### src/rtl/regfile_pkg.sv
// regfile_pkg: default geometry shared by the register file slice.
package regfile_pkg;
  localparam int DEF_DATA_W = 16;
  localparam int DEF_ADDR_W = 3;
  function automatic int nregs(input int addr_w);
    return 1 << addr_w;
  endfunction
endpackage

### src/rtl/regfile_sb_if.sv
// regfile_sb_if: read/write/claim bus between datapath controller and register file.
interface regfile_sb_if
  import regfile_pkg::*;
#(
  parameter int DATA_W = DEF_DATA_W,
  parameter int ADDR_W = DEF_ADDR_W
);
  localparam int NREGS = nregs(ADDR_W);
  logic              write;
  logic [ADDR_W-1:0] writenum;
  logic [DATA_W-1:0] data_in;
  logic [ADDR_W-1:0] readnum_a;
  logic [DATA_W-1:0] data_out_a;
  logic              busy_a;
  logic [ADDR_W-1:0] readnum_b;
  logic [DATA_W-1:0] data_out_b;
  logic              busy_b;
  logic              claim;
  logic [ADDR_W-1:0] claimnum;
  logic              claim_ok;
  logic [NREGS-1:0]  busy_vec;
  modport master (
    output write, writenum, data_in, readnum_a, readnum_b, claim, claimnum,
    input  data_out_a, busy_a, data_out_b, busy_b, claim_ok, busy_vec
  );
  modport slave (
    input  write, writenum, data_in, readnum_a, readnum_b, claim, claimnum,
    output data_out_a, busy_a, data_out_b, busy_b, claim_ok, busy_vec
  );
endinterface

### src/rtl/regfile_sb_register_rn.sv
// register_rn: enable register with asynchronous active-low clear.
module register_rn
  import regfile_pkg::*;
#(
  parameter int DATA_W = DEF_DATA_W
) (
  input  logic              clk,
  input  logic              reset_n,
  input  logic              en,
  input  logic [DATA_W-1:0] d,
  output logic [DATA_W-1:0] q
);
  always_ff @(posedge clk or negedge reset_n)
    if (!reset_n) q <= '0;
    else if (en) q <= d;
endmodule

### src/rtl/regfile_sb.sv
// regfile_sb: dual-read, single-write register file with per-register busy scoreboard.
module regfile_sb
  import regfile_pkg::*;
#(
  parameter int DATA_W = DEF_DATA_W,
  parameter int ADDR_W = DEF_ADDR_W,
  parameter int BYPASS = 1
) (
  input logic         clk,
  input logic         reset_n,
  regfile_sb_if.slave bus
);
  localparam int NREGS = nregs(ADDR_W);
  logic [DATA_W-1:0] r [NREGS];
  logic [NREGS-1:0]  busy, wr_dec, cl_dec;
  logic              hit_a, hit_b, hit_c;
  for (genvar i = 0; i < NREGS; i++) begin : g_reg
    assign wr_dec[i] = bus.write && bus.writenum == ADDR_W'(i);
    assign cl_dec[i] = bus.claim_ok && bus.claimnum == ADDR_W'(i);
    register_rn #(.DATA_W(DATA_W)) u_r (
      .clk(clk), .reset_n(reset_n), .en(wr_dec[i]), .d(bus.data_in), .q(r[i])
    );
  end
  // A claim landing with a release on the same register leaves it busy: new owner wins.
  always_ff @(posedge clk or negedge reset_n)
    if (!reset_n) busy <= '0;
    else busy <= (busy & ~wr_dec) | cl_dec;
  always_comb begin
    hit_a = BYPASS != 0 && bus.write && bus.writenum == bus.readnum_a;
    hit_b = BYPASS != 0 && bus.write && bus.writenum == bus.readnum_b;
    hit_c = bus.write && bus.writenum == bus.claimnum;
    bus.data_out_a = !reset_n ? '0 : hit_a ? bus.data_in : r[bus.readnum_a];
    bus.data_out_b = !reset_n ? '0 : hit_b ? bus.data_in : r[bus.readnum_b];
    bus.busy_a = reset_n && !hit_a && busy[bus.readnum_a];
    bus.busy_b = reset_n && !hit_b && busy[bus.readnum_b];
    bus.claim_ok = reset_n && bus.claim && (!busy[bus.claimnum] || hit_c);
    bus.busy_vec = busy;
  end
endmodule

### src/flat_wrapper.sv
// flat-port wrapper written by rule: the top's interface ports become plain ports
module regfile_sb_flat import regfile_pkg::*;
#(
  parameter int DATA_W = DEF_DATA_W,
  parameter int ADDR_W = DEF_ADDR_W,
  parameter int BYPASS = 1
)
  (clk, reset_n, bus_write, bus_writenum, bus_data_in, bus_readnum_a, bus_readnum_b, bus_claim, bus_claimnum, bus_data_out_a, bus_busy_a, bus_data_out_b, bus_busy_b, bus_claim_ok, bus_busy_vec);
  regfile_sb_if #(.DATA_W(DATA_W), .ADDR_W(ADDR_W)) bus_i ();
  input logic clk;
  input logic reset_n;
  input wire logic [$bits(bus_i.write)-1:0] bus_write;
  input wire logic [$bits(bus_i.writenum)-1:0] bus_writenum;
  input wire logic [$bits(bus_i.data_in)-1:0] bus_data_in;
  input wire logic [$bits(bus_i.readnum_a)-1:0] bus_readnum_a;
  input wire logic [$bits(bus_i.readnum_b)-1:0] bus_readnum_b;
  input wire logic [$bits(bus_i.claim)-1:0] bus_claim;
  input wire logic [$bits(bus_i.claimnum)-1:0] bus_claimnum;
  output wire logic [$bits(bus_i.data_out_a)-1:0] bus_data_out_a;
  output wire logic [$bits(bus_i.busy_a)-1:0] bus_busy_a;
  output wire logic [$bits(bus_i.data_out_b)-1:0] bus_data_out_b;
  output wire logic [$bits(bus_i.busy_b)-1:0] bus_busy_b;
  output wire logic [$bits(bus_i.claim_ok)-1:0] bus_claim_ok;
  output wire logic [$bits(bus_i.busy_vec)-1:0] bus_busy_vec;
  assign bus_i.write = bus_write;
  assign bus_i.writenum = bus_writenum;
  assign bus_i.data_in = bus_data_in;
  assign bus_i.readnum_a = bus_readnum_a;
  assign bus_i.readnum_b = bus_readnum_b;
  assign bus_i.claim = bus_claim;
  assign bus_i.claimnum = bus_claimnum;
  assign bus_data_out_a = bus_i.data_out_a;
  assign bus_busy_a = bus_i.busy_a;
  assign bus_data_out_b = bus_i.data_out_b;
  assign bus_busy_b = bus_i.busy_b;
  assign bus_claim_ok = bus_i.claim_ok;
  assign bus_busy_vec = bus_i.busy_vec;
  regfile_sb #(.DATA_W(DATA_W), .ADDR_W(ADDR_W), .BYPASS(BYPASS)) u_core (.clk(clk), .reset_n(reset_n), .bus(bus_i));
endmodule
### config.mk
export PLATFORM = asap7
export DESIGN_NAME = regfile_sb_flat
export DESIGN_NICKNAME = d
export VERILOG_FILES = /design/src/rtl/regfile_pkg.sv /design/src/rtl/regfile_sb_if.sv /design/src/rtl/regfile_sb_register_rn.sv /design/src/rtl/regfile_sb.sv /design/src/flat_wrapper.sv
export SDC_FILE = /design/constraint.sdc
export NUM_CORES = 1
export LEC_CHECK = 0
export BUFFER_PORTS_ARGS = -buffer_cell BUFx2_ASAP7_75t_R
export CAP_MARGIN = 40
export CORE_MARGIN = 3
export CORE_UTILIZATION = 40
export CORNER = TC
export CTS_CLUSTER_DIAMETER = 50
export DETAILED_ROUTE_END_ITERATION = 10
export PLACE_DENSITY_LB_ADDON = 0.1
export REMOVE_ABC_BUFFERS = 1
export SYNTH_ARGS = -nofsm -noshare
export SYNTH_HDL_FRONTEND = slang
export SYNTH_SLANG_ARGS = --single-unit
### constraint.sdc
# times in ps, capacitances in fF
create_clock -name clk -period 261 [get_ports clk]
set_clock_uncertainty 20 [all_clocks]
set_input_delay 26.1 -clock clk [delete_from_list [all_inputs] [get_ports clk]]
set_output_delay 26.1 -clock clk [all_outputs]
set_load 3 [all_outputs]
# Word level (Yosys, flattened, before mapping)
# Index checks and enable logic that the tools add are counted.
[totals]
input_bits = 32
wordCells = 83
regBits = 136
out_inout_bits = 43
[op_classes]
eq_ne = 17
reduce_logical = 31
n_bitwise = 5
order_cmp = 5
n_mux = 16
[ops]
columns = ["operator", "count"]
rows = [
  ["two-way mux 16 bit", 8],
  ["binary-select mux 16 bit (select 3 bit)", 2],
  ["logical AND 1 bit", 25],
  ["equality test 3 bit, second input constant", 8],
  ["equality test 3 x 2 -> 1 bit, second input constant", 4],
  ["less-than comparator 3 x 4 -> 1 bit, second input constant", 3],
  ["binary-select mux 1 bit (select 3 bit)", 3],
  ["equality test 3 bit", 3],
  ["bitwise AND 8 bit", 1],
  ["greater-or-equal comparator 4 bit, second input constant", 2],
  ["inverter 3 -> 4 bit", 2],
  ["inverter 8 bit", 1],
  ["OR 8 bit", 1],
  ["equality test 3 x 1 -> 1 bit, second input constant", 2],
  ["logical NOT 3 bit", 2],
  ["logical NOT 1 bit", 3],
  ["two-way mux 1 bit", 3],
  ["logical OR 1 bit", 1],
]

# Depth between registers and ports, before layout
# Gate-level depths: netlist of run 1.
[logic_depth]
word_depth = 7
depth_mapped = 8
mapped_depth_nobuf = 5

# Cells and area by module
# Synthesis of run 1 repeated with hierarchy kept, for this count alone.
[unflattened]
cells_unflattened = 1189
area_unflattened_um2 = 141.747
[modules_own_cells]
columns = ["mod", "area_each_um2", "cells_per_inst", "n_inst", "seq_area_each_um2"]
rows = [
  ["register_rn", 10.133, 68, 8, 6.065],
  ["regfile_sb", 60.682, 645, 1, 3.033],
]

# Least setup slack after synthesis of run 1
# OpenSTA, ideal clock, no wires.
[synth_timing]
path_kind = "reg2out"
from = "register u_core.busy[1], in the netlist u_core.bus.busy_vec[1]"
to = "output bus_claim_ok"
setup_slack_ps = -7.8
required_ps = 214.9
t_arrival_ps = 222.7
n_path_buf = 0
path_stages_with_launch = 6
path_cell_list = "DFFASRHQNx1 -> AND2x2 -> AO21x1 -> AO22x1 -> NOR2x1 -> AOI21x1"
[synth_via]
elab_chain_len = 5
[synth_rtl]
columns = ["item", "line", "text"]
rows = [
  ["from (decl)", "regfile_sb.sv:15", "logic [NREGS-1:0] busy, wr_dec, cl_dec;"],
  ["from (signal assigned)", "regfile_sb.sv:27", "else busy <= (busy & ~wr_dec) | cl_dec;"],
  ["binary-select mux 1 bit (select 3 bit)", "regfile_sb.sv:36", "bus.claim_ok = reset_n && bus.claim && (!busy[bus.claimnum] || hit_c);"],
  ["two-way mux 1 bit (implied by the code)", "regfile_sb.sv:36", ""],
  ["logical NOT 1 bit", "regfile_sb.sv:36", ""],
  ["logical OR 1 bit", "regfile_sb.sv:36", ""],
  ["logical AND 1 bit", "regfile_sb.sv:36", ""],
  ["to (decl)", "flat_wrapper.sv:23", "output wire logic [$bits(bus_i.claim_ok)-1:0] bus_claim_ok;"],
]
# Every way passes these cells. The select of a mux whose other input is x is not followed.

# Worst setup path after layout of run 1
[layout_timing]
from = "register u_core.g_reg[2].u_r.q[1]"
to = "output bus_data_out_a[1]"
[layout_via]
elab_chain_len = 5
[layout_rtl]
columns = ["item", "line", "text"]
rows = [
  ["from (decl)", "regfile_sb_register_rn.sv:11", "output logic [DATA_W-1:0] q"],
  ["from (signal assigned)", "regfile_sb_register_rn.sv:14", "if (!reset_n) q <= '0;"],
  ["from (signal assigned)", "regfile_sb_register_rn.sv:15", "else if (en) q <= d;"],
  ["binary-select mux 16 bit (select 3 bit)", "regfile_sb.sv:32", "bus.data_out_a = !reset_n ? '0 : hit_a ? bus.data_in : r[bus.readnum_a];"],
  ["two-way mux 16 bit (implied by the code) (2 in a row)", "regfile_sb.sv:32", ""],
  ["two-way mux 16 bit (2 in a row)", "regfile_sb.sv:32", ""],
  ["to (decl)", "flat_wrapper.sv:19", "output wire logic [$bits(bus_i.data_out_a)-1:0] bus_data_out_a;"],
]
# Every way passes these cells. The select of a mux whose other input is x is not followed.

==> impl_summary.log, run 1 <==
INFO  metric status = finished, violations left
INFO  metric violations = negative setup slack
INFO  metric root_buffer = BUFx4_ASAP7_75t_R
INFO  metric fillers = 1877
INFO  metric layout_commonest_cell = BUFx3_ASAP7_75t_R
INFO  metric cts_tree = built
INFO  metric worst_ir_drop_vdd = 4.76 mV
INFO  metric clock_path_buffers = 2
INFO  metric timing.setup.critical_path_class = register to output pin
INFO  metric count_of_pins_over_their_slew_limit = 0
INFO  metric route.antenna.remaining_nets = 0
INFO  metric clock-sinks = 136
INFO  metric setup_tns = -2872 ps
INFO  metric vias_per_cell = 7.07
INFO  metric worst-endpoint-arrival = 304 ps
INFO  metric worst-r2r-cell-count = 7
INFO  metric insertedDiodeCount = 0
INFO  metric dr.pass1.iters = 4
INFO  metric dp_slack = -43.9 ps
INFO  metric clk_pin_slew = 18 ps
INFO  metric worstMarginPinSlew = 165 ps
INFO  metric io_buffers = 74
INFO  metric finish.net_count = 1474
INFO  metric post_synth.cell_area_avg = 0.130 um^2
INFO  metric finalSetupViolCount = 36
INFO  metric pwr_density_cell = 13400 nW/um^2
INFO  metric sequential_cell_area = 51.6 um^2
INFO  metric worst_skew_pair.late_latency = 86 ps
INFO  metric hold_path.class = input pin to register
INFO  metric multi_input_comb_area = 70.0 um^2
INFO  metric drc = 0
INFO  metric grt_most_used_layer = M2
INFO  metric ioPinCount = 75
INFO  metric post_synthesis_to_final_layout_area_growth = 29.3%
INFO  metric fp.dieArea = 593 um^2
INFO  metric worstPathMaxFanout = 3
INFO  metric global_route.overflow_total = 0
INFO  metric end_kind = output pin
INFO  metric fmax = 2.86 GHz
INFO  metric coreArea = 331 um^2
INFO  metric cts_made_buffers = 17
INFO  metric worst_case_setup_margin_in_the_final_layout = -89.2 ps
INFO  metric postSynthCellCount = 1032
INFO  metric grt_start_max_net_pins = 45
INFO  metric vias_in_the_first_global_route = 9959
INFO  metric finalWorstPathRequiredPeriod = 350 ps
INFO  metric die_h = 24.3 um
INFO  metric gr_util_m2 = 18.6%
INFO  metric maxCapViolCount = 0
INFO  metric first_iter_violations = 247
INFO  metric synth_largest_type_area_fraction = 38.3%
INFO  metric timing_hold_violations_final = 0
INFO  metric global_route.usage.m3 = 15.1%
INFO  metric min_period_over_period = 134%
INFO  metric routed_wl = 3830 um
INFO  metric yosysUniqueCellTypes = 39
INFO  metric routabilityCongestion = 0.561
INFO  metric mostFrequentLayoutCells = BUFx3_ASAP7_75t_R (160), AO21x1_ASAP7_75t_R (154), NAND2x1_ASAP7_75t_R (139)
INFO  metric hold_path_depth = 5
INFO  metric synthesized_cell_area = 135 um^2
INFO  metric postSynth.asyncResetShare = 100%
INFO  metric timing.critical_path.from_type = register
INFO  metric leakagePower = 0.136 uW
INFO  metric grt_usage = 7.74%
INFO  metric yosys_most_used_dff = DFFASRHQNx1_ASAP7_75t_R
INFO  metric detail_route.wl_per_cell = 2.41 um
INFO  metric netlist.top_cell.by_area = DFFASRHQNx1_ASAP7_75t_R
INFO  metric cts_htree_levels = 4
INFO  metric die_w = 24.3 um
INFO  metric synth.ff_latch_count = 136
INFO  metric grt_use_m4 = 2.28%
INFO  metric yosys-top-cells-area = DFFASRHQNx1_ASAP7_75t_R (38%), AO21x1_ASAP7_75t_R (10%), NAND2x1_ASAP7_75t_R (9.0%), OA211x2_ASAP7_75t_R (9.0%), NOR2x1_ASAP7_75t_R (7.5%)
INFO  metric grt_setup_unrepaired = true
INFO  metric synth_sequential_area_ratio = 38.3%
INFO  metric synthesis.yosys.warnings = 1
INFO  metric required = 215 ps
INFO  metric placement_rows = 67
INFO  metric total_number_of_vias = 11200
INFO  metric initial_utilization = 40.7%
INFO  metric drive_above_1_share = 42.6%
INFO  metric grt_first_pass_wirelength = 5720 um
INFO  metric detailed_place_hpwl = 2600 um
INFO  metric worst_slew_margin_rel = 48.4%
[cell usage after synthesis (8+ instances only)]
cell                     instances
DFFASRHQNx1_ASAP7_75t_R        136
OR4x1_ASAP7_75t_R               18
AND3x1_ASAP7_75t_R               9
NOR2x1_ASAP7_75t_R             116
BUFx3_ASAP7_75t_R               28
AO22x2_ASAP7_75t_R              23
OA211x2_ASAP7_75t_R            104
OA21x2_ASAP7_75t_R              45
AO21x1_ASAP7_75t_R             154
BUFx2_ASAP7_75t_R               48
NAND2x1_ASAP7_75t_R            139
OR3x1_ASAP7_75t_R               20
BUFx6f_ASAP7_75t_R              13
BUFx4f_ASAP7_75t_R               8
INVx1_ASAP7_75t_R               83
AND2x2_ASAP7_75t_R              36
[worst paths after layout]
| path | start | to | slack [ps] |
|---|---|---|---|
| hold / removal | bus_data_in[0] | u_core.g_reg[3].u_r.q[0]$_DFFE_PN0P_ | 8 |
| setup reg to reg | u_core.bus.busy_vec[1]$_DFF_PN0_ | u_core.bus.busy_vec[0]$_DFF_PN0_ | 11 |
| setup / recovery | u_core.g_reg[2].u_r.q[1]$_DFFE_PN0P_ | bus_data_out_a[1] | -89 |
| hold reg to reg | u_core.bus.busy_vec[2]$_DFF_PN0_ | u_core.bus.busy_vec[2]$_DFF_PN0_ | 45 |
| max in group asynchronous | reset_n | u_core.g_reg[1].u_r.q[12]$_DFFE_PN0P_ | 94 |
| min in group asynchronous | reset_n | u_core.g_reg[0].u_r.q[7]$_DFFE_PN0P_ | 19 |
[per-layer routing]
layer | routed length (um) | vias up
M3 | 1790 | 624
M1 | - | 4184
M2 | 1560 | 6352
M6 | 0 | 0
M5 | 82 | 0
M7 | 0 | -
M4 | 386 | 70
[cell type report]
class | instances | area share (%)
Clock inverter | 10 | 0.469
Inverter | 85 | 2.24
Timing Repair Buffer | 355 | 19.5
Sequential cell | 136 | 29.6
Multi-Input combinational cell | 711 | 40.2
Tap cell | 134 | 2.24
Tie cell | 136 | 3.42
Clock buffer | 21 | 2.37
[sequential cells by signal, summed over array words and instances (netlist names)]
| name | count |
|---|---|
| u_core.bus.busy_vec | 8 |
| u_core.g.u_r.q | 128 |
[where the power goes]
part	switching, uW	internal (uW)	leakage, uW
clock	263	341	0.00704
sequential	119	693	0.0234
combinational	391	533	0.106
[stage by stage]
stage | instance area [um^2] | std cells | power [uW] | hold slack [ps] | utilization (%)
final | 174 | 1588 | 2340 | 7.82 | 52.6
after global routing | 174 | 1588 | 2420 | 4.75 | 52.6
after CTS | 173 | 1575 | 2330 | 1.65 | 52.2
after detailed placement | 156 | 1418 | 1600 | 20.2 | 47.0
after global placement | 156 | 1418 | 1600 | 19.3 | 47.0
after floorplan | 131 | 1068 | 1330 | -15.1 | -
[timing repair]
action,in CTS,in global routing
hold buffers,86,0
pin swaps,106,52
hold endpoints to repair,228,0
setup buffers,40,13
resized for setup,79,5
setup endpoints to repair,42,42
[critical path: stages, from the launching register on]
cell                     delay, ps
DFFASRHQNx1_ASAP7_75t_R         70
NAND2x1_ASAP7_75t_R             13
OA21x2_ASAP7_75t_R              18
AO221x2_ASAP7_75t_R             34
AO21x1_ASAP7_75t_R              22
OA211x2_ASAP7_75t_R             39
BUFx6f_ASAP7_75t_R              20
[cells by family (layout without fill, tap and decap cells)]
| group | count (synthesis) | in the layout | synth area share [%] |
|---|---|---|---|
| other | 1 | 136 | 0.0325 |
| XOR/XNOR | 9 | 9 | 1.13 |
| AO/OA/AOI/OAI | 346 | 346 | 27.0 |
| flip-flops | 136 | 136 | 38.3 |
| AND/OR/NAND/NOR | 356 | 356 | 23.9 |
| buffers and inverters | 184 | 471 | 9.71 |
No activity file was read; power rests on OpenSTA's default activity.
==> run 2: changes to the inputs <==
- SETUP_SLACK_MARGIN: unset -> 40.0
==> run 2 against run 1 <==
- the run still ends with negative setup slack unresolved
- via count rose by 0.53%
- power rose by 0.52%
- worst hold slack got worse by 1.6 ps
- design area rose by 0.45%
- clock power barely moved
- setup slack got worse by 0.067 ps
- combinational power rose by 1%
- global-route usage barely moved
- first-iteration DRC count fell by 11%
==> impl_summary.log, run 2 (synthesis results as in run 1) <==
INFO  metric die_w = 24.3 um (unchanged)
INFO  metric worst_case_setup_margin_in_the_final_layout = -89.2 ps (-0.0666 ps)
INFO  metric hold-worst-slack = 6.20 ps (-1.61 ps)
INFO  metric dr.pass1.iters = 4 (unchanged)
INFO  metric drc = 0 (unchanged)
INFO  metric status = finished, violations left
INFO  metric coreArea = 331 um^2 (unchanged)
INFO  metric worst_ir_drop_vdd = 4.77 mV (+0.23%)
INFO  metric cts_tree = built
INFO  metric cts_htree_levels = 4 (unchanged)
INFO  metric drive_above_1_share = 42.9% (+0.29 points)
INFO  metric clk_pin_slew = 15 ps (-3 ps)
INFO  metric hold_path.class = input pin to register
INFO  metric grt_usage = 7.77% (+0.026 points)
INFO  metric violations = negative setup slack
INFO  metric finalSetupViolCount = 37 (+2.8%)
INFO  metric timing.critical_path.from_type = register
INFO  metric worst_slew_margin_rel = 47.0% (-1.5 points)
INFO  metric worstPathMaxFanout = 3 (unchanged)
INFO  metric insertedDiodeCount = 0 (unchanged)
INFO  metric count_of_pins_over_their_slew_limit = 0 (unchanged)
INFO  metric detailed_place_hpwl = 2600 um (unchanged)
INFO  metric maxCapViolCount = 0 (unchanged)
INFO  metric fmax = 2.86 GHz (about the same)
INFO  metric required = 215 ps (about the same)
INFO  metric timing_hold_violations_final = 0 (unchanged)
INFO  metric die_h = 24.3 um (unchanged)
INFO  metric grt_first_pass_wirelength = 5730 um (+0.33%)
INFO  metric vias_per_cell = 7.09 (+0.28%)
INFO  metric fp.dieArea = 593 um^2 (unchanged)
INFO  metric grt_start_max_net_pins = 45 (unchanged)
INFO  metric leakagePower = 0.138 uW (+1.1%)
INFO  metric dp_slack = -43.9 ps (unchanged)
INFO  metric routed_wl = 3830 um (+0.13%)
INFO  metric post_synthesis_to_final_layout_area_growth = 29.9%
INFO  metric initial_utilization = 40.7% (unchanged)
INFO  metric sequential_cell_area = 51.6 um^2 (unchanged)
INFO  metric placement_rows = 67 (unchanged)
INFO  metric vias_in_the_first_global_route = 9973 (+0.14%)
INFO  metric pwr_density_cell = 13400 nW/um^2 (about the same)
INFO  metric grt_setup_unrepaired = true
INFO  metric fillers = 1868 (-0.48%)
INFO  metric io_buffers = 74 (unchanged)
INFO  metric cts_made_buffers = 17 (unchanged)
INFO  metric first_iter_violations = 221 (-11%)
INFO  metric end_kind = output pin
INFO  metric biggest_register = u_core.g.u_r.q
INFO  metric multi_input_comb_area = 70.0 um^2 (about the same)
INFO  metric layout_commonest_cell = BUFx3_ASAP7_75t_R
INFO  metric total_number_of_vias = 11300 (+0.53%)
INFO  metric root_buffer = BUFx4_ASAP7_75t_R
INFO  metric min_period_over_period = 134% (about the same)
INFO  metric routabilityCongestion = 0.561 (unchanged)
INFO  metric timing.setup.critical_path_class = register to output pin
INFO  metric finish.net_count = 1478 (+0.27%)
INFO  metric global_route.overflow_total = 0 (unchanged)
INFO  metric finalWorstPathRequiredPeriod = 350 ps (+0.0666 ps)
INFO  metric worst_skew_pair.late_latency = 86 ps (about the same)
INFO  metric mostFrequentLayoutCells = BUFx3_ASAP7_75t_R (157), AO21x1_ASAP7_75t_R (154), NAND2x1_ASAP7_75t_R (139)
INFO  metric clock-sinks = 136 (unchanged)
INFO  metric number_of_flip_flops_under_the_largest_register_name = 128 (unchanged)
INFO  metric ioPinCount = 75 (unchanged)
INFO  metric worstMarginPinSlew = 170 ps (+4.75 ps)
INFO  metric clock_path_buffers = 2 (unchanged)
INFO  metric route.antenna.remaining_nets = 0 (unchanged)
INFO  metric worst-endpoint-arrival = 304 ps (about the same)
INFO  metric detail_route.wl_per_cell = 2.41 um (-0.12%)
run 2: critical path: stages (launching register included):
cell and delay (ps):
DFFASRHQNx1_ASAP7_75t_R 70, NAND2x1_ASAP7_75t_R 13, OA21x2_ASAP7_75t_R 18, AO221x2_ASAP7_75t_R 34, AO21x1_ASAP7_75t_R 22, OA211x2_ASAP7_75t_R 39
BUFx6f_ASAP7_75t_R 20
run 2: timing repair:
| item | 4_1_cts | 5_1_grt |
|---|---|---|
| gates cloned | 0 | 0 |
| hold buffers | 88 | 0 |
| setup buffers | 41 | 14 |
| pin swaps | 112 | 63 |
| endpoints found under the hold margin | 228 | 0 |
| endpoints found under the setup margin | 51 | 51 |
| resized for setup | 94 | 2 |
run 2: per-layer routing:
layer  track usage, %  routed length (um)  up-vias  share of wire (%)
M1                  -                   -     4192                  -
M2               18.7                1570     6398                 41
M3               15.2                1790      624                 47
M4               2.30                 385       76                 10
M5               1.59                  84        0                2.2
M6                  0                   0        0                  0
M7                  0                   0        -                  0
run 2: cell type report:
type | count | area share (%)
clock inverters | 10 | 0.467
well taps | 134 | 2.23
inverters | 85 | 2.23
clock buffers | 21 | 2.36
flip-flops and latches | 136 | 29.5
repair buffers | 359 | 19.8
multi-input cells | 711 | 40.0
tie cells | 136 | 3.40
run 2: worst paths after layout:
path	start	endpoint	slack (ps)	depth (start not counted)
max	u_core.g_reg[2].u_r.q[1]$_DFFE_PN0P_	bus_data_out_a[1]	-89	6
min	bus_claimnum[0]	u_core.bus.busy_vec[7]$_DFF_PN0_	6	4
max reg2reg	u_core.bus.busy_vec[1]$_DFF_PN0_	u_core.bus.busy_vec[0]$_DFF_PN0_	19	7
min reg2reg	u_core.bus.busy_vec[2]$_DFF_PN0_	u_core.bus.busy_vec[2]$_DFF_PN0_	45	1
max in group asynchronous	reset_n	u_core.g_reg[3].u_r.q[12]$_DFFE_PN0P_	60	6
min in group asynchronous	reset_n	u_core.g_reg[4].u_r.q[7]$_DFFE_PN0P_	15	4
run 2: stage by stage:
step	cells	area (um^2)	power, uW	TNS, ps	util [%]
floorplan	1068	131	1330	-301	-
global placement	1418	156	1600	-1278	47.0
detailed placement	1418	156	1600	-1274	47.0
CTS	1578	174	2340	-3017	52.4
global route	1592	175	2430	-3322	52.8
finish	1592	175	2350	-2882	52.8
run 2: power breakdown:
| part | leakage (uW) | switching, uW | internal (uW) | total (uW) |
|---|---|---|---|---|
| Combinational | 0.107 | 393 | 542 | 935 |
| Sequential | 0.0234 | 120 | 693 | 812 |
| Clock | 0.00704 | 264 | 341 | 605 |
